## src/rtl/mips_pkg.sv

```systemverilog
// Shared types and constants for the instruction-fetch slice.
package mips_pkg;

    localparam int XLEN = 32;
    localparam logic [XLEN-1:0] PC_STEP = 32'd4;
    localparam logic [XLEN-1:0] RESET_VECTOR = 32'h0000_0000;

    typedef enum logic {
        FETCH = 1'b0,
        DRAIN = 1'b1
    } fetch_state_e;

    typedef struct packed {
        logic [XLEN-1:0] instr;
        logic [XLEN-1:0] pc;
        logic [XLEN-1:0] pc_plus4;
    } fetch_entry_t;

    localparam int ENTRY_W = $bits(fetch_entry_t);

endpackage

```

## src/rtl/if_fetch_unit_if.sv

```systemverilog
// Fetch-unit boundary: imem request/response, redirect input and decode handoff.
// Both handshakes transfer on a rising edge where valid && ready; valid and its payload
// are held until that edge. The imem response has no ready and must always be taken.
interface if_fetch_unit_if;
    import mips_pkg::*;

    logic            imem_req_valid;
    logic            imem_req_ready;
    logic [XLEN-1:0] imem_req_addr;
    logic            imem_rsp_valid;
    logic [XLEN-1:0] imem_rsp_data;
    logic            redirect_valid;
    logic [XLEN-1:0] redirect_pc;
    logic            id_valid;
    logic            id_ready;
    logic [XLEN-1:0] id_instr;
    logic [XLEN-1:0] id_pc;
    logic [XLEN-1:0] id_pc_plus4;

    modport master (
        output imem_req_valid, imem_req_addr,
        input  imem_req_ready, imem_rsp_valid, imem_rsp_data,
        input  redirect_valid, redirect_pc,
        output id_valid, id_instr, id_pc, id_pc_plus4,
        input  id_ready
    );

    modport slave (
        input  imem_req_valid, imem_req_addr,
        output imem_req_ready, imem_rsp_valid, imem_rsp_data,
        output redirect_valid, redirect_pc,
        input  id_valid, id_instr, id_pc, id_pc_plus4,
        output id_ready
    );

endinterface

```

## src/rtl/fetch_fifo.sv

```systemverilog
// Synchronous FIFO with flush and occupancy count; push while full is allowed when a pop
// happens in the same cycle.
module fetch_fifo #(
    parameter int WIDTH = 32,
    parameter int DEPTH = 2,
    localparam int CW = $clog2(DEPTH + 1)
) (
    input  logic             clk,
    input  logic             rst_n,
    input  logic             flush,
    input  logic             push,
    input  logic [WIDTH-1:0] wdata,
    input  logic             pop,
    output logic [WIDTH-1:0] rdata,
    output logic [CW-1:0]    count,
    output logic             full,
    output logic             empty
);

    localparam int PW = (DEPTH > 1) ? $clog2(DEPTH) : 1;

    logic [WIDTH-1:0] mem [DEPTH];
    logic [PW-1:0]    wr_ptr;
    logic [PW-1:0]    rd_ptr;
    logic             do_push;
    logic             do_pop;

    function automatic logic [PW-1:0] ptr_next(input logic [PW-1:0] p);
        return (p == PW'(DEPTH - 1)) ? '0 : p + 1'b1;
    endfunction

    assign full    = (count == CW'(DEPTH));
    assign empty   = (count == '0);
    assign do_pop  = pop && !empty;
    assign do_push = push && (!full || do_pop);
    assign rdata   = mem[rd_ptr];

    always_ff @(posedge clk or negedge rst_n) begin
        if (!rst_n) begin
            wr_ptr <= '0;
            rd_ptr <= '0;
            count  <= '0;
        end else if (flush) begin
            wr_ptr <= '0;
            rd_ptr <= '0;
            count  <= '0;
        end else begin
            if (do_push) wr_ptr <= ptr_next(wr_ptr);
            if (do_pop)  rd_ptr <= ptr_next(rd_ptr);
            unique case ({do_push, do_pop})
                2'b10:   count <= count + 1'b1;
                2'b01:   count <= count - 1'b1;
                default: count <= count;
            endcase
        end
    end

    always_ff @(posedge clk) begin
        if (do_push && !flush) mem[wr_ptr] <= wdata;
    end

endmodule

```

## src/rtl/if_fetch_unit.sv

```systemverilog
// Owns the PC, issues in-order imem fetches under a credit limit, buffers responses and
// hands {instr, pc, pc+4} to decode; redirects flush the buffer and drain stale responses.
module if_fetch_unit
    import mips_pkg::*;
#(
    parameter logic [XLEN-1:0] RESET_PC = RESET_VECTOR,
    parameter int              DEPTH    = 2
) (
    input  logic                  clk,
    input  logic                  rst_n,
    if_fetch_unit_if.master       bus,
    output fetch_state_e          fsm_state
);

    localparam int CW = $clog2(DEPTH + 1);

    fetch_state_e    state;
    logic [XLEN-1:0] pc;
    logic [XLEN-1:0] redirect_target;
    logic            accept;
    logic            rsp_pop;
    logic            credit;
    logic [CW:0]     occupancy;
    logic [CW:0]     inflight_after;

    logic [XLEN-1:0] rsp_addr;
    logic [CW-1:0]   inflight;
    logic            addr_full;
    logic            addr_empty;

    fetch_entry_t    push_entry;
    fetch_entry_t    head;
    logic [CW-1:0]   entry_count;
    logic            entry_full;
    logic            entry_empty;
    logic            entry_push;

    assign redirect_target = bus.redirect_pc & ~(XLEN'(3));
    assign occupancy       = {1'b0, entry_count} + {1'b0, inflight};
    assign credit          = !addr_full && !entry_full && (occupancy < (CW+1)'(DEPTH));

    // rst_n gates the request so nothing is offered while the bus is held in reset.
    assign bus.imem_req_valid = rst_n && (state == FETCH) && !bus.redirect_valid && credit;
    assign bus.imem_req_addr  = pc;
    assign accept             = bus.imem_req_valid && bus.imem_req_ready;

    assign rsp_pop        = bus.imem_rsp_valid && !addr_empty;
    assign entry_push     = rsp_pop && (state == FETCH) && !bus.redirect_valid;
    assign inflight_after = {1'b0, inflight} + {{CW{1'b0}}, accept} - {{CW{1'b0}}, rsp_pop};

    assign push_entry = '{instr: bus.imem_rsp_data, pc: rsp_addr, pc_plus4: rsp_addr + PC_STEP};

    fetch_fifo #(.WIDTH(XLEN), .DEPTH(DEPTH)) u_addr_q (
        .clk   (clk),
        .rst_n (rst_n),
        .flush (1'b0),
        .push  (accept),
        .wdata (pc),
        .pop   (rsp_pop),
        .rdata (rsp_addr),
        .count (inflight),
        .full  (addr_full),
        .empty (addr_empty)
    );

    fetch_fifo #(.WIDTH(ENTRY_W), .DEPTH(DEPTH)) u_entry_q (
        .clk   (clk),
        .rst_n (rst_n),
        .flush (bus.redirect_valid),
        .push  (entry_push),
        .wdata (push_entry),
        .pop   (bus.id_valid && bus.id_ready),
        .rdata (head),
        .count (entry_count),
        .full  (entry_full),
        .empty (entry_empty)
    );

    // Empty buffer presents the reset-time values rather than stale storage.
    assign bus.id_valid    = !entry_empty;
    assign bus.id_instr    = entry_empty ? '0 : head.instr;
    assign bus.id_pc       = entry_empty ? '0 : head.pc;
    assign bus.id_pc_plus4 = entry_empty ? PC_STEP : head.pc_plus4;
    assign fsm_state       = state;

    always_ff @(posedge clk or negedge rst_n) begin
        if (!rst_n) begin
            pc    <= RESET_PC;
            state <= FETCH;
        end else begin
            if (bus.redirect_valid) pc <= redirect_target;
            else if (accept)        pc <= pc + PC_STEP;
            unique case (state)
                FETCH: if (bus.redirect_valid && inflight_after != '0) state <= DRAIN;
                DRAIN: if (inflight_after == '0) state <= FETCH;
                default: state <= FETCH;
            endcase
        end
    end

    rsp_needs_inflight: assert property (@(posedge clk) disable iff (!rst_n)
        bus.imem_rsp_valid |-> !addr_empty);

endmodule

```

## src/flat_wrapper.sv

```systemverilog
// flat-port wrapper written by rule: the top's interface ports become plain ports
module if_fetch_unit_flat import mips_pkg::*;
#(
    parameter logic [XLEN-1:0] RESET_PC = RESET_VECTOR,
    parameter int              DEPTH    = 2
)
  (clk, rst_n, fsm_state, bus_imem_req_valid, bus_imem_req_addr, bus_imem_req_ready, bus_imem_rsp_valid, bus_imem_rsp_data, bus_redirect_valid, bus_redirect_pc, bus_id_valid, bus_id_instr, bus_id_pc, bus_id_pc_plus4, bus_id_ready);
  if_fetch_unit_if bus_i ();
  input  logic clk;
  input  logic rst_n;
  output fetch_state_e fsm_state;
  output wire logic [$bits(bus_i.imem_req_valid)-1:0] bus_imem_req_valid;
  output wire logic [$bits(bus_i.imem_req_addr)-1:0] bus_imem_req_addr;
  input wire logic [$bits(bus_i.imem_req_ready)-1:0] bus_imem_req_ready;
  input wire logic [$bits(bus_i.imem_rsp_valid)-1:0] bus_imem_rsp_valid;
  input wire logic [$bits(bus_i.imem_rsp_data)-1:0] bus_imem_rsp_data;
  input wire logic [$bits(bus_i.redirect_valid)-1:0] bus_redirect_valid;
  input wire logic [$bits(bus_i.redirect_pc)-1:0] bus_redirect_pc;
  output wire logic [$bits(bus_i.id_valid)-1:0] bus_id_valid;
  output wire logic [$bits(bus_i.id_instr)-1:0] bus_id_instr;
  output wire logic [$bits(bus_i.id_pc)-1:0] bus_id_pc;
  output wire logic [$bits(bus_i.id_pc_plus4)-1:0] bus_id_pc_plus4;
  input wire logic [$bits(bus_i.id_ready)-1:0] bus_id_ready;
  assign bus_imem_req_valid = bus_i.imem_req_valid;
  assign bus_imem_req_addr = bus_i.imem_req_addr;
  assign bus_i.imem_req_ready = bus_imem_req_ready;
  assign bus_i.imem_rsp_valid = bus_imem_rsp_valid;
  assign bus_i.imem_rsp_data = bus_imem_rsp_data;
  assign bus_i.redirect_valid = bus_redirect_valid;
  assign bus_i.redirect_pc = bus_redirect_pc;
  assign bus_id_valid = bus_i.id_valid;
  assign bus_id_instr = bus_i.id_instr;
  assign bus_id_pc = bus_i.id_pc;
  assign bus_id_pc_plus4 = bus_i.id_pc_plus4;
  assign bus_i.id_ready = bus_id_ready;
  if_fetch_unit #(.RESET_PC(RESET_PC), .DEPTH(DEPTH)) u_core (.clk(clk), .rst_n(rst_n), .bus(bus_i), .fsm_state(fsm_state));
endmodule
```

## config.mk

```make
export PLATFORM = ihp-sg13g2
export DESIGN_NAME = if_fetch_unit_flat
export DESIGN_NICKNAME = d
export VERILOG_FILES = /design/src/rtl/mips_pkg.sv /design/src/rtl/if_fetch_unit_if.sv /design/src/rtl/fetch_fifo.sv /design/src/rtl/if_fetch_unit.sv /design/src/flat_wrapper.sv
export SDC_FILE = /design/constraint.sdc
export NUM_CORES = 1
export LEC_CHECK = 0
export BUFFER_PORTS_ARGS = -buffer_cell sg13g2_buf_2
export CELL_PAD_IN_SITES_DETAIL_PLACEMENT = 0
export CELL_PAD_IN_SITES_GLOBAL_PLACEMENT = 1
export CORE_AREA = 18 18 266 269
export DETAILED_ROUTE_END_ITERATION = 16
export DIE_AREA = 0 0 284 287
export GPL_TIMING_DRIVEN = 0
export PLACE_DENSITY_LB_ADDON = 0.2
export SLEW_MARGIN = 10
export SYNTH_ARGS = -nofsm -noshare
export SYNTH_HDL_FRONTEND = slang
export SYNTH_SLANG_ARGS = --single-unit
```

## constraint.sdc

```tcl
create_clock -name clk -period 1.4 [get_ports clk]
set_input_delay 0.21 -clock clk [delete_from_list [all_inputs] [get_ports clk]]
set_output_delay 0.21 -clock clk [all_outputs]
set_load 0.01 [all_outputs]
```

==> impl_metrics.json, run 1 <==
{
  "run_status": "finished with violations",
  "violations": "negative setup slack",
  "yosys.area.top_type": "dfrbpq_1",
  "critPathLaunchType": "flip-flop",
  "top_layer": "Metal4",
  "layout_commonest_cell": "dfrbpq_1",
  "skew_ns": 0.0108,
  "antenna_found_initial": 0,
  "rows": 66,
  "dominantRegCellSynth": "dfrbpq_1",
  "required_ns": 1.59,
  "drv_fanout": 0,
  "drt-total-wl_mm": 65.9,
  "power_leakage_nw": 1830,
  "fin_ws_ns": -0.228,
  "taps": 0,
  "setup_viol_count_final": 137,
  "syn-cell-area_um2": 25500,
  "wl_metal2_mm": 33.8,
  "drv_cap": 0,
  "relSlewSlack_pct": 88.9,
  "start_util_pct": 41.3,
  "wl_per_cell_um": 30.5,
  "tightest_slew_ns": 0.279,
  "grt_pass1_wl_mm": 92.7,
  "clk_latency_ns": 0.31,
  "die_x_um": 284,
  "drc": 0,
  "synth.top_cell.area_share_pct": 54.3,
  "metal3WireLength_mm": 29.7,
  "fillCellCount": 3036,
  "gp_congestion": 0.527,
  "cts_tree": "built",
  "dp_worst_setup_slack_ns": -1.30,
  "clock_sinks": 283,
  "cts-root-buf": "buf_8",
  "port-buffer-count": 190,
  "path_max_fanout": 8,
  "cts.path.max_buffers": 3,
  "dieArea_um2": 81500,
  "drtPass1Iterations": 4,
  "dp_hpwl_mm": 48.7,
  "layout-drive-gt1-share_pct": 32.2,
  "core_um2": 61800,
  "slew_violations": 0,
  "track_usage_pct": 10.0,
  "die_h_um": 287,
  "yosys_warnings": 1,
  "synth.yosys.seq_area_share_pct": 54.3,
  "grt_max_degree": 11,
  "diodes": 0,
  "num_vias": 12109,
  "grt_pass1_vias": 12506,
  "io_pins": 201,
  "ys_ff_latch": 283,
  "wl_metal4_mm": 2.40,
  "htreeDepth": 3,
  "drt-vias-per-instance": 5.60,
  "final_cell_mix": "dfrbpq_1, buf_2, tiehi",
  "rsz0062_at_grt": "true",
  "post-route-period-util_pct": 116,
  "drt_iter0_drc": 573,
  "netlist_instances": 1438,
  "hp-class": "input port to flip-flop",
  "final.setup.tns_ns": -9.15,
  "synth_area_per_cell_um2": 17.7,
  "synthTopCellsByArea": "dfrbpq_1, mux2_1, nand2_1, a21oi_1, o21ai_1",
  "crit_type": "flip-flop to flip-flop",
  "crit_arrival_ns": 1.82,
  "path_clk_slew_ns": 0.03,
  "max_clock_freq_ghz": 0.614,
  "peakVddDrop_uv": 26600,
  "area_delta_synth_final_pct": 49.6,
  "yosys.cell_types.count": 35,
  "cts_made_buffers": 45,
  "drtAntennaViolNets": 0,
  "grt_remaining_overflow": 0,
  "crit_path_end_kind": "flip-flop",
  "final_hold_viol_count": 0,
  "nNetsFinal": 2231,
  "fin_crit_ns": 1.63,
  "p_per_area_nw_per_um2": 804
}
==> flip-flops by register name, summed over array words and instances, names as in the netlist <==
| register | flops |
|---|---|
| u_core.u_entry_q.count | 2 |
| u_core.u_addr_q.mem | 60 |
| u_core.u_entry_q.mem | 184 |
| u_core.u_addr_q.count | 2 |
| u_core.fsm_state | 1 |
| u_core.u_entry_q.wr_ptr | 1 |
| u_core.u_addr_q.rd_ptr | 1 |
| u_core.bus.imem_req_addr | 30 |
| u_core.u_addr_q.wr_ptr | 1 |
| u_core.u_entry_q.rd_ptr | 1 |
==> kinds of logic (layout without fill, tap and decap cells) <==
group	count (synthesis)	count (layout)	share of synthesized area, %
AND/OR/NAND/NOR	521	521	17.4
AO/OA/AOI/OAI	304	304	11.2
flip-flops	283	283	54.3
buffers and inverters	148	626	4.85
multiplexers	140	140	9.96
XOR/XNOR	40	40	2.28
other	2	250	0.0569
==> metal layers <==
layer	vias up	GRT usage, %
Metal5	-	0
Metal3	236	16.8
Metal2	5538	23.5
Metal4	0	0.615
Metal1	6335	-
==> cell usage after synthesis, types with 8 or more instances <==
master	number
nor2b_1	26
xnor2_1	19
dfrbpq_1	283
and2_1	18
nor3_1	10
and4_1	9
mux2_1	139
nand3b_1	8
nand4_1	24
nor2_1	46
buf_1	90
a21oi_1	152
and3_1	8
buf_2	28
a22oi_1	15
o21ai_1	121
xor2_1	21
nor4_1	9
nand3_1	25
nand2b_1	107
inv_1	19
a21o_1	13
nand2_1	224
==> final timing paths <==
kind	endpoint	startpoint	slack [ns]	cells past startpoint
worst max-delay path	u_core.u_entry_q.mem[1][17]$_DFFE_PP_	u_core.u_addr_q.rd_ptr$_DFFE_PN0P_	-0.23	14
worst min-delay path	u_core.bus.imem_req_addr[8]$_DFFE_PN0P_	bus_redirect_pc[8]	0.06	3
worst max register to register	u_core.u_entry_q.mem[1][17]$_DFFE_PP_	u_core.u_addr_q.rd_ptr$_DFFE_PN0P_	-0.23	14
worst min register to register	u_core.u_entry_q.mem[1][12]$_DFFE_PP_	u_core.u_entry_q.mem[1][12]$_DFFE_PP_	0.28	2
max in group asynchronous	u_core.bus.imem_req_addr[30]$_DFFE_PN0P_	rst_n	0.96	2
min in group asynchronous	u_core.u_entry_q.rd_ptr$_DFFE_PN0P_	rst_n	0.12	1
==> worst max-delay path, stage by stage, from the launching register on <==
cell and delay, ns:
dfrbpq_2 0.21, buf_16 0.09, nand2b_1 0.09, o21ai_1 0.09
buf_2 0.12, nand4_1 0.10, buf_4 0.11, buf_16 0.08
buf_16 0.07, buf_16 0.07, buf_16 0.07, nor3_2 0.11
xor2_1 0.13, buf_2 0.11, o21ai_1 0.06
==> area by class of cell <==
class,instances,area [um^2],share of cell area (%)
inverter,19,105,0.276
multi-input combinational,1005,11300,29.7
tie,250,1810,4.75
buffer,109,2340,6.12
sequential,283,13900,36.4
timing repair buffer,448,6630,17.4
clock buffer,50,2070,5.43
==> stage by stage <==
stage          instances  hold slack, ns  cell area [um^2]  util (%)  power [mW]
6_report            2164          0.0579             38200      61.8        30.7
5_1_grt             2164          0.0221             38200      61.8        32.0
4_1_cts             2089          0.0294             34700      56.2        29.8
3_5_place_dp        1972           0.276             29800      48.2        21.2
3_3_place_gp        1876           0.271             29100      47.0        20.9
2_1_floorplan       1686           0.263             27300         -        19.3
==> what timing repair did <==
item / CTS / global route
resized for setup: 395 / 328
setup buffers: 84 / 96
endpoints found under the hold margin: 0 / 0
pin swaps: 105 / 117
setup endpoints to repair: 372 / 322
hold buffers: 0 / 0
==> report_power, final <==
part           total, mW  switching, mW  internal [mW]
Clock               7.19           2.48           4.71
Combinational       7.55           3.48           4.07
Sequential          16.0           1.20           14.8
Total               30.7           7.16           23.6
Note: power is estimated with default switching activity, not from simulation.
==> run 2, diff against run 1 <==
--- a/config.mk
+++ b/config.mk
@@ -5,12 +5,13 @@
 export SDC_FILE = /design/constraint.sdc
 export NUM_CORES = 1
 export LEC_CHECK = 0
+export ABC_AREA = 1
 export BUFFER_PORTS_ARGS = -buffer_cell sg13g2_buf_2
 export CELL_PAD_IN_SITES_DETAIL_PLACEMENT = 0
 export CELL_PAD_IN_SITES_GLOBAL_PLACEMENT = 1
-export CORE_AREA = 18 18 266 269
+export CORE_AREA = 18 18 286 289
 export DETAILED_ROUTE_END_ITERATION = 16
-export DIE_AREA = 0 0 284 287
+export DIE_AREA = 0 0 304 307
 export GPL_TIMING_DRIVEN = 0
 export PLACE_DENSITY_LB_ADDON = 0.2
 export SLEW_MARGIN = 10
==> run 2 against run 1 <==
  * The run still ends with negative setup slack unresolved
  * Total power grew 31%
  * Worst setup slack lost 0.94 ns
  * Wire length grew 2.0%
  * Worst hold slack gained 0.0057 ns
  * Combinational power grew 110%
  * Utilization shrank 8.0 points
  * Die area grew 15%
  * Clock-buffer cell count is the same
  * Synthesized cell count grew 9.5%
  * Critical path depth grew 17
  * Via count grew 4.9%
==> impl_metrics.json, run 2 <==
{
  "p_per_area_nw_per_um2": 1040,
  "drv_fanout": 0,
  "final_hold_viol_count": 0,
  "tightest_slew_ns": 0.416,
  "grt_remaining_overflow": 0,
  "grt_pass1_vias": 13418,
  "yosys.area.top_type": "dfrbpq_1",
  "gp_congestion": 0.530,
  "crit_slowest_cell": "dfrbpq_1",
  "area_delta_synth_final_pct": 55.4,
  "r2r_setup_slack_ns": -1.16,
  "fin_crit_ns": 2.56,
  "cts_made_buffers": 45,
  "dp_hpwl_mm": 48.7,
  "rows": 71,
  "crit_type": "flip-flop to flip-flop",
  "final.setup.tns_ns": -52.15,
  "relSlewSlack_pct": 83.4,
  "taps": 0,
  "cts_tree": "built",
  "skew_ns": 0.0114,
  "cts.path.max_buffers": 3,
  "die_h_um": 307,
  "peakVddDrop_uv": 15300,
  "drt_iter0_drc": 643,
  "final_cell_mix": "dfrbpq_1, buf_2, tiehi",
  "syn-cell-area_um2": 24800,
  "netlist_instances": 1575,
  "max_clock_freq_ghz": 0.390,
  "crit_arrival_ns": 2.76,
  "num_vias": 12699,
  "grt_pass1_wl_mm": 97.1,
  "synth_xor_area_share_pct": 2.10,
  "die_x_um": 304,
  "drc": 0,
  "path_max_fanout": 7,
  "largest_reg_flops": 184,
  "regMostFlops": "u_core.u_entry_q.mem",
  "drt-vias-per-instance": 5.38,
  "synth.yosys.seq_area_share_pct": 55.8,
  "core_um2": 71800,
  "drt-total-wl_mm": 67.2,
  "clk_latency_ns": 0.32,
  "synth_common_cells": "dfrbpq_1, o21ai_1, nand2_1",
  "muxShareOfSynthArea_pct": 1.97,
  "io_pins": 201,
  "yosys.cell_types.count": 28,
  "synth_comb_area_leader": "compound AO/OA/AOI/OAI gates",
  "power_leakage_nw": 2450,
  "path_common_cell": "buf_1",
  "run_status": "finished with violations",
  "nNetsFinal": 2426,
  "grt_max_degree": 9,
  "yosys_warnings": 1,
  "synth-compound-area-share_pct": 16.7,
  "fin_ws_ns": -1.16,
  "setup_viol_count_final": 234,
  "dieArea_um2": 93300,
  "postLayoutCoreUtil_pct": 53.8,
  "drtAntennaViolNets": 0,
  "antenna_found_initial": 0,
  "synth_area_per_cell_um2": 15.8,
  "synthTopCellsByArea": "dfrbpq_1, o21ai_1, nand2_1, nor2_1, a21oi_1",
  "wl_metal2_mm": 34.8,
  "rsz0062_at_grt": "true",
  "layout-drive-gt1-share_pct": 28.3,
  "drv_cap": 0,
  "required_ns": 1.59,
  "cts-root-buf": "buf_8",
  "metal3WireLength_mm": 29.8,
  "track_usage_pct": 9.08,
  "dp_worst_setup_slack_ns": -1.88,
  "hp-class": "input port to flip-flop",
  "clock_sinks": 283,
  "diodes": 0,
  "ys_ff_latch": 283,
  "synth_simple_gate_area_share_pct": 15.5,
  "critPathMaxStageDelay_ns": 0.18,
  "synth.top_cell.area_share_pct": 55.8,
  "port-buffer-count": 191,
  "start_util_pct": 34.6,
  "layout_commonest_cell": "dfrbpq_1",
  "htreeDepth": 3,
  "crit_path_end_kind": "flip-flop",
  "wl_per_cell_um": 28.5,
  "path_clk_slew_ns": 0.03,
  "critPathLaunchType": "flip-flop",
  "violations": "negative setup slack",
  "drtPass1Iterations": 5,
  "wl_metal4_mm": 2.66,
  "post-route-period-util_pct": 183,
  "cts_hold_buffers": 0,
  "synth.most_common_cell": "dfrbpq_1",
  "dominantRegCellSynth": "dfrbpq_1",
  "slew_violations": 0
}
-- run 2: cell count changes in the layout (fill, tap and decap cells not counted), sizes merged, moves of 48 or more --
cell,previous run,this run
o21ai,121,216
nand2b,107,53
buf,607,655
nor2,47,169
mux2,140,27
inv,19,198
-- run 2: layout make-up --
class	count	area, um^2
buffer	109	2530
clock buffer	50	2070
fill	3897	33100
inverter	198	1150
multi-input combinational	973	9520
sequential	283	13900
tie	250	1810
timing repair buffer	496	7640
-- run 2: path summary, 6_finish.rpt --
| kind | start | depth (start not counted) | endpoint |
|---|---|---|---|
| max | u_core.u_addr_q.rd_ptr$_DFFE_PN0P_ | 31 | u_core.u_entry_q.mem[0][40]$_DFFE_PP_ |
| min in group asynchronous | rst_n | 1 | u_core.bus.imem_req_addr[19]$_DFFE_PN0P_ |
| min | bus_imem_rsp_data[16] | 3 | u_core.u_entry_q.mem[1][80]$_DFFE_PP_ |
| max reg2reg | u_core.u_addr_q.rd_ptr$_DFFE_PN0P_ | 31 | u_core.u_entry_q.mem[0][40]$_DFFE_PP_ |
| min reg2reg | u_core.u_addr_q.mem[1][11]$_DFFE_PP_ | 2 | u_core.u_addr_q.mem[1][11]$_DFFE_PP_ |
| max in group asynchronous | rst_n | 3 | u_core.bus.imem_req_addr[14]$_DFFE_PN0P_ |
-- run 2: through the flow --
stage                     instances  cell area [um^2]  hold slack [ns]  total power [mW]
after detailed placement       2119             29200            0.279              27.1
after floorplan                1823             26700            0.266              22.5
final                          2359             38600           0.0636              40.2
after CTS                      2356             34900           0.0256              37.3
after global placement         2014             28400            0.275              26.5
after global routing           2359             38600           0.0194              42.4
-- run 2: cell families (layout without fill, tap and decap cells) --
group | after synthesis | after routing
AOI/OAI and AO/OA | 423 | 423
xor gates and xnor gates | 36 | 36
buffers and inverters | 317 | 853
DFF | 283 | 283
muxes | 27 | 27
other | 2 | 250
and+or+nand+nor | 487 | 487
-- run 2: where the power goes --
part / internal [mW] / total (mW) / switching (mW)
clock: 4.71 / 7.23 / 2.51
combinational: 8.56 / 16.2 / 7.67
sequential: 15.7 / 16.8 / 1.03
-- run 2: critical path: cells and delay by family, from the launching register on --
| kind | cells | cell delay [ns] |
|---|---|---|
| buffers and inverters | 28 | 2.07 |
| DFF | 1 | 0.18 |
| and+or+nand+nor | 2 | 0.15 |
| AOI/OAI and AO/OA | 1 | 0.06 |
-- run 2: metal layers --
layer	GRT usage (%)	part of all wire (%)	up-vias
Metal3	14.8	44	267
Metal4	0.778	4.0	2
Metal1	-	-	6725
Metal2	21.6	52	5705
Metal5	0	0	-
-- run 2: timing repair --
item                       CTS  global route
resized for setup          410           395
setup buffers              222           104
setup endpoints to repair  369           345
pin swaps                   58            92
==> run 3, diff against run 2 <==
--- a/config.mk
+++ b/config.mk
@@ -5,13 +5,12 @@
 export SDC_FILE = /design/constraint.sdc
 export NUM_CORES = 1
 export LEC_CHECK = 0
-export ABC_AREA = 1
 export BUFFER_PORTS_ARGS = -buffer_cell sg13g2_buf_2
 export CELL_PAD_IN_SITES_DETAIL_PLACEMENT = 0
 export CELL_PAD_IN_SITES_GLOBAL_PLACEMENT = 1
-export CORE_AREA = 18 18 286 289
+export CORE_AREA = 18 18 290 293
 export DETAILED_ROUTE_END_ITERATION = 16
-export DIE_AREA = 0 0 304 307
+export DIE_AREA = 0 0 308 311
 export GPL_TIMING_DRIVEN = 0
 export PLACE_DENSITY_LB_ADDON = 0.2
 export SLEW_MARGIN = 10
==> run 3 against run 2 <==
  * The run still ends with negative setup slack unresolved
  * Sequential cell count unchanged
  * Die area increased by 2.6%
  * Via count shrank 4.8%
  * Critical path type unchanged
  * Sequential share of layout area shrank 0.61 points
  * Non-clock buffer count is 25 lower
  * Sequential power fell by 5%
  * Combinational power down 53%
  * Clock skew is 0.0035 ns lower
  * Worst setup slack improved by 0.92 ns
  * Maximum frequency is 56% higher
  * Wire length up 1.6%
  * Final cell count fell by 7.3%
==> impl_metrics.json, run 3 (synthesis gave the netlist of run 1 again) <==
{
  "diodes": 0,
  "drc": 0,
  "drtPass1Iterations": 4,
  "regMostFlops": "u_core.u_entry_q.mem",
  "cts_made_buffers": 45,
  "setup_viol_count_final": 148,
  "p_switching_mw": 7.17,
  "path_buf_inv": 5,
  "drv_cap": 0,
  "crit_arrival_ns": 1.85,
  "post-route-period-util_pct": 118,
  "path_clk_slew_ns": 0.03,
  "violations": "negative setup slack",
  "crit_path_end_kind": "flip-flop",
  "die_h_um": 311,
  "fillCellCount": 3994,
  "critPathLaunchType": "flip-flop",
  "dieArea_um2": 95800,
  "drt_iter0_drc": 547,
  "skew_ns": 0.00792,
  "fin_ws_ns": -0.248,
  "pwr-share-comb_pct": 24.6,
  "area_delta_synth_final_pct": 54.0,
  "clk_latency_ns": 0.31,
  "crit_family": "buffers and inverters",
  "multiInputGateArea_um2": 11400,
  "track_usage_pct": 8.97,
  "seq_area_um2": 13900,
  "relSlewSlack_pct": 88.7,
  "grt_pass1_vias": 12749,
  "largest_reg_flops": 184,
  "drtAntennaViolNets": 0,
  "dp_hpwl_mm": 51.0,
  "p_int_mw": 23.6,
  "postLayoutCoreUtil_pct": 53.2,
  "cts_hold_buffers": 0,
  "path_max_fanout": 8,
  "critPathMaxStageDelay_ns": 0.21,
  "final_cell_mix": "dfrbpq_1, buf_2, tiehi",
  "wl_per_cell_um": 31.2,
  "final_hold_viol_count": 0,
  "run_status": "finished with violations",
  "final.setup.tns_ns": -10.79,
  "p_per_area_nw_per_um2": 783,
  "core_um2": 73900,
  "port-buffer-count": 190,
  "grt_pass1_wl_mm": 97.5,
  "crit_slowest_cell": "dfrbpq_2",
  "peakVddDrop_uv": 21500,
  "cts_tree": "built",
  "cts.path.max_buffers": 3,
  "cts-root-buf": "buf_8",
  "drt-vias-per-instance": 5.53,
  "grt_remaining_overflow": 0,
  "layout-drive-gt1-share_pct": 32.8,
  "path_common_cell": "buf_16",
  "drv_fanout": 0,
  "clock_sinks": 283,
  "htreeDepth": 3,
  "max_clock_freq_ghz": 0.607,
  "die_x_um": 308,
  "hold_slack_ns": 0.0554,
  "crit_chain": "buf_16 -> buf_16 -> buf_16 -> nand2b_1 -> o21ai_1 -> nand4_1 -> buf_4 -> buf_16 -> nor4_2 -> xor2_1 -> o21ai_1",
  "rsz0062_at_grt": "true",
  "clkPwrFrac_pct": 23.5,
  "start_util_pct": 34.5,
  "hp-class": "input port to flip-flop",
  "p_sw_share_pct": 23.3,
  "taps": 0,
  "antenna_found_initial": 0,
  "required_ns": 1.60,
  "nNetsFinal": 2254,
  "io_pins": 201,
  "tightest_slew_ns": 0.283,
  "num_vias": 12095,
  "power_leakage_nw": 2550,
  "drt-total-wl_mm": 68.3,
  "layout_commonest_cell": "dfrbpq_1",
  "p_seq_share_pct": 51.9,
  "slew_violations": 0,
  "rows": 72,
  "grt_max_degree": 9,
  "gp_congestion": 0.509,
  "fin_crit_ns": 1.65,
  "crit_type": "flip-flop to flip-flop"
}
==> run 3: changes by cell type in the layout (fill, tap and decap cells not counted), sizes merged, moves of 13 or more <==
cell / previous run / this run
nor2b: 0 / 26
buf: 655 / 630
a221oi: 46 / 3
o21ai: 216 / 121
xnor2: 32 / 19
and2: 2 / 18
xor2: 4 / 21
inv: 198 / 19
nand2b: 53 / 107
nand4: 11 / 24
mux2: 27 / 140
nand2: 205 / 224
a21oi: 133 / 152
nor2: 169 / 47
==> run 3: repair_timing <==
item	4_1_cts	5_1_grt
pin swaps	134	116
setup buffers	104	99
gates resized for setup	545	276
endpoints found under the setup margin	372	335
==> run 3: metrics by stage <==
stage          instances  area [um^2]  total power, mW  worst slack, ns
3_3_place_gp        1876        29100             21.0           -0.857
5_1_grt             2187        39300             32.1           -0.330
3_5_place_dp        1973        29800             21.3            -1.39
6_report            2187        39300             30.8           -0.248
2_1_floorplan       1686        27300             19.3          0.00124
4_1_cts             2112        36600             30.2           -0.234
==> run 3: layout make-up <==
| cell class | count | area share, % |
|---|---|---|
| inverter | 19 | 0.263 |
| timing repair buffer | 480 | 19.8 |
| multi-input combinational | 1005 | 29.0 |
| buffer | 100 | 5.69 |
| tie | 250 | 4.62 |
| sequential | 283 | 35.3 |
| clock buffer | 50 | 5.27 |
==> run 3: layer usage <==
metal	share of wire [%]	GRT usage [%]	vias to the layer above	routed length (um)
Metal5	0	0	-	0
Metal2	52	21.0	5519	35700
Metal1	-	-	6396	-
Metal3	46	15.2	178	31100
Metal4	2.1	0.214	2	1460
==> run 3: final timing paths <==
check	from	endpoint	slack [ns]	depth (start not counted)
worst max-delay path	u_core.u_addr_q.rd_ptr$_DFFE_PN0P_	u_core.u_entry_q.mem[0][31]$_DFFE_PP_	-0.25	11
worst min-delay path	bus_redirect_pc[14]	u_core.bus.imem_req_addr[14]$_DFFE_PN0P_	0.06	3
worst max register to register	u_core.u_addr_q.rd_ptr$_DFFE_PN0P_	u_core.u_entry_q.mem[0][31]$_DFFE_PP_	-0.25	11
worst min register to register	u_core.u_entry_q.mem[1][60]$_DFFE_PP_	u_core.u_entry_q.mem[1][60]$_DFFE_PP_	0.28	2
max in group asynchronous	rst_n	u_core.bus.imem_req_addr[26]$_DFFE_PN0P_	0.94	2
min in group asynchronous	rst_n	u_core.u_entry_q.rd_ptr$_DFFE_PN0P_	0.12	1
==> run 3: tightest hold or removal path: stages <==
cell	delay, ns
buf_2	0.06
nand2_1	0.04
o21ai_1	0.04
==> run 3: power groups by stage <==
stage	combinational, mW	clock, mW	sequential (mW)
6_report	7.57	7.23	16.0
5_1_grt	8.30	7.62	16.2
4_1_cts	6.97	7.32	16.0
3_5_place_dp	5.26	0	16.0
3_3_place_gp	5.06	0	15.9
2_1_floorplan	3.66	0	15.6
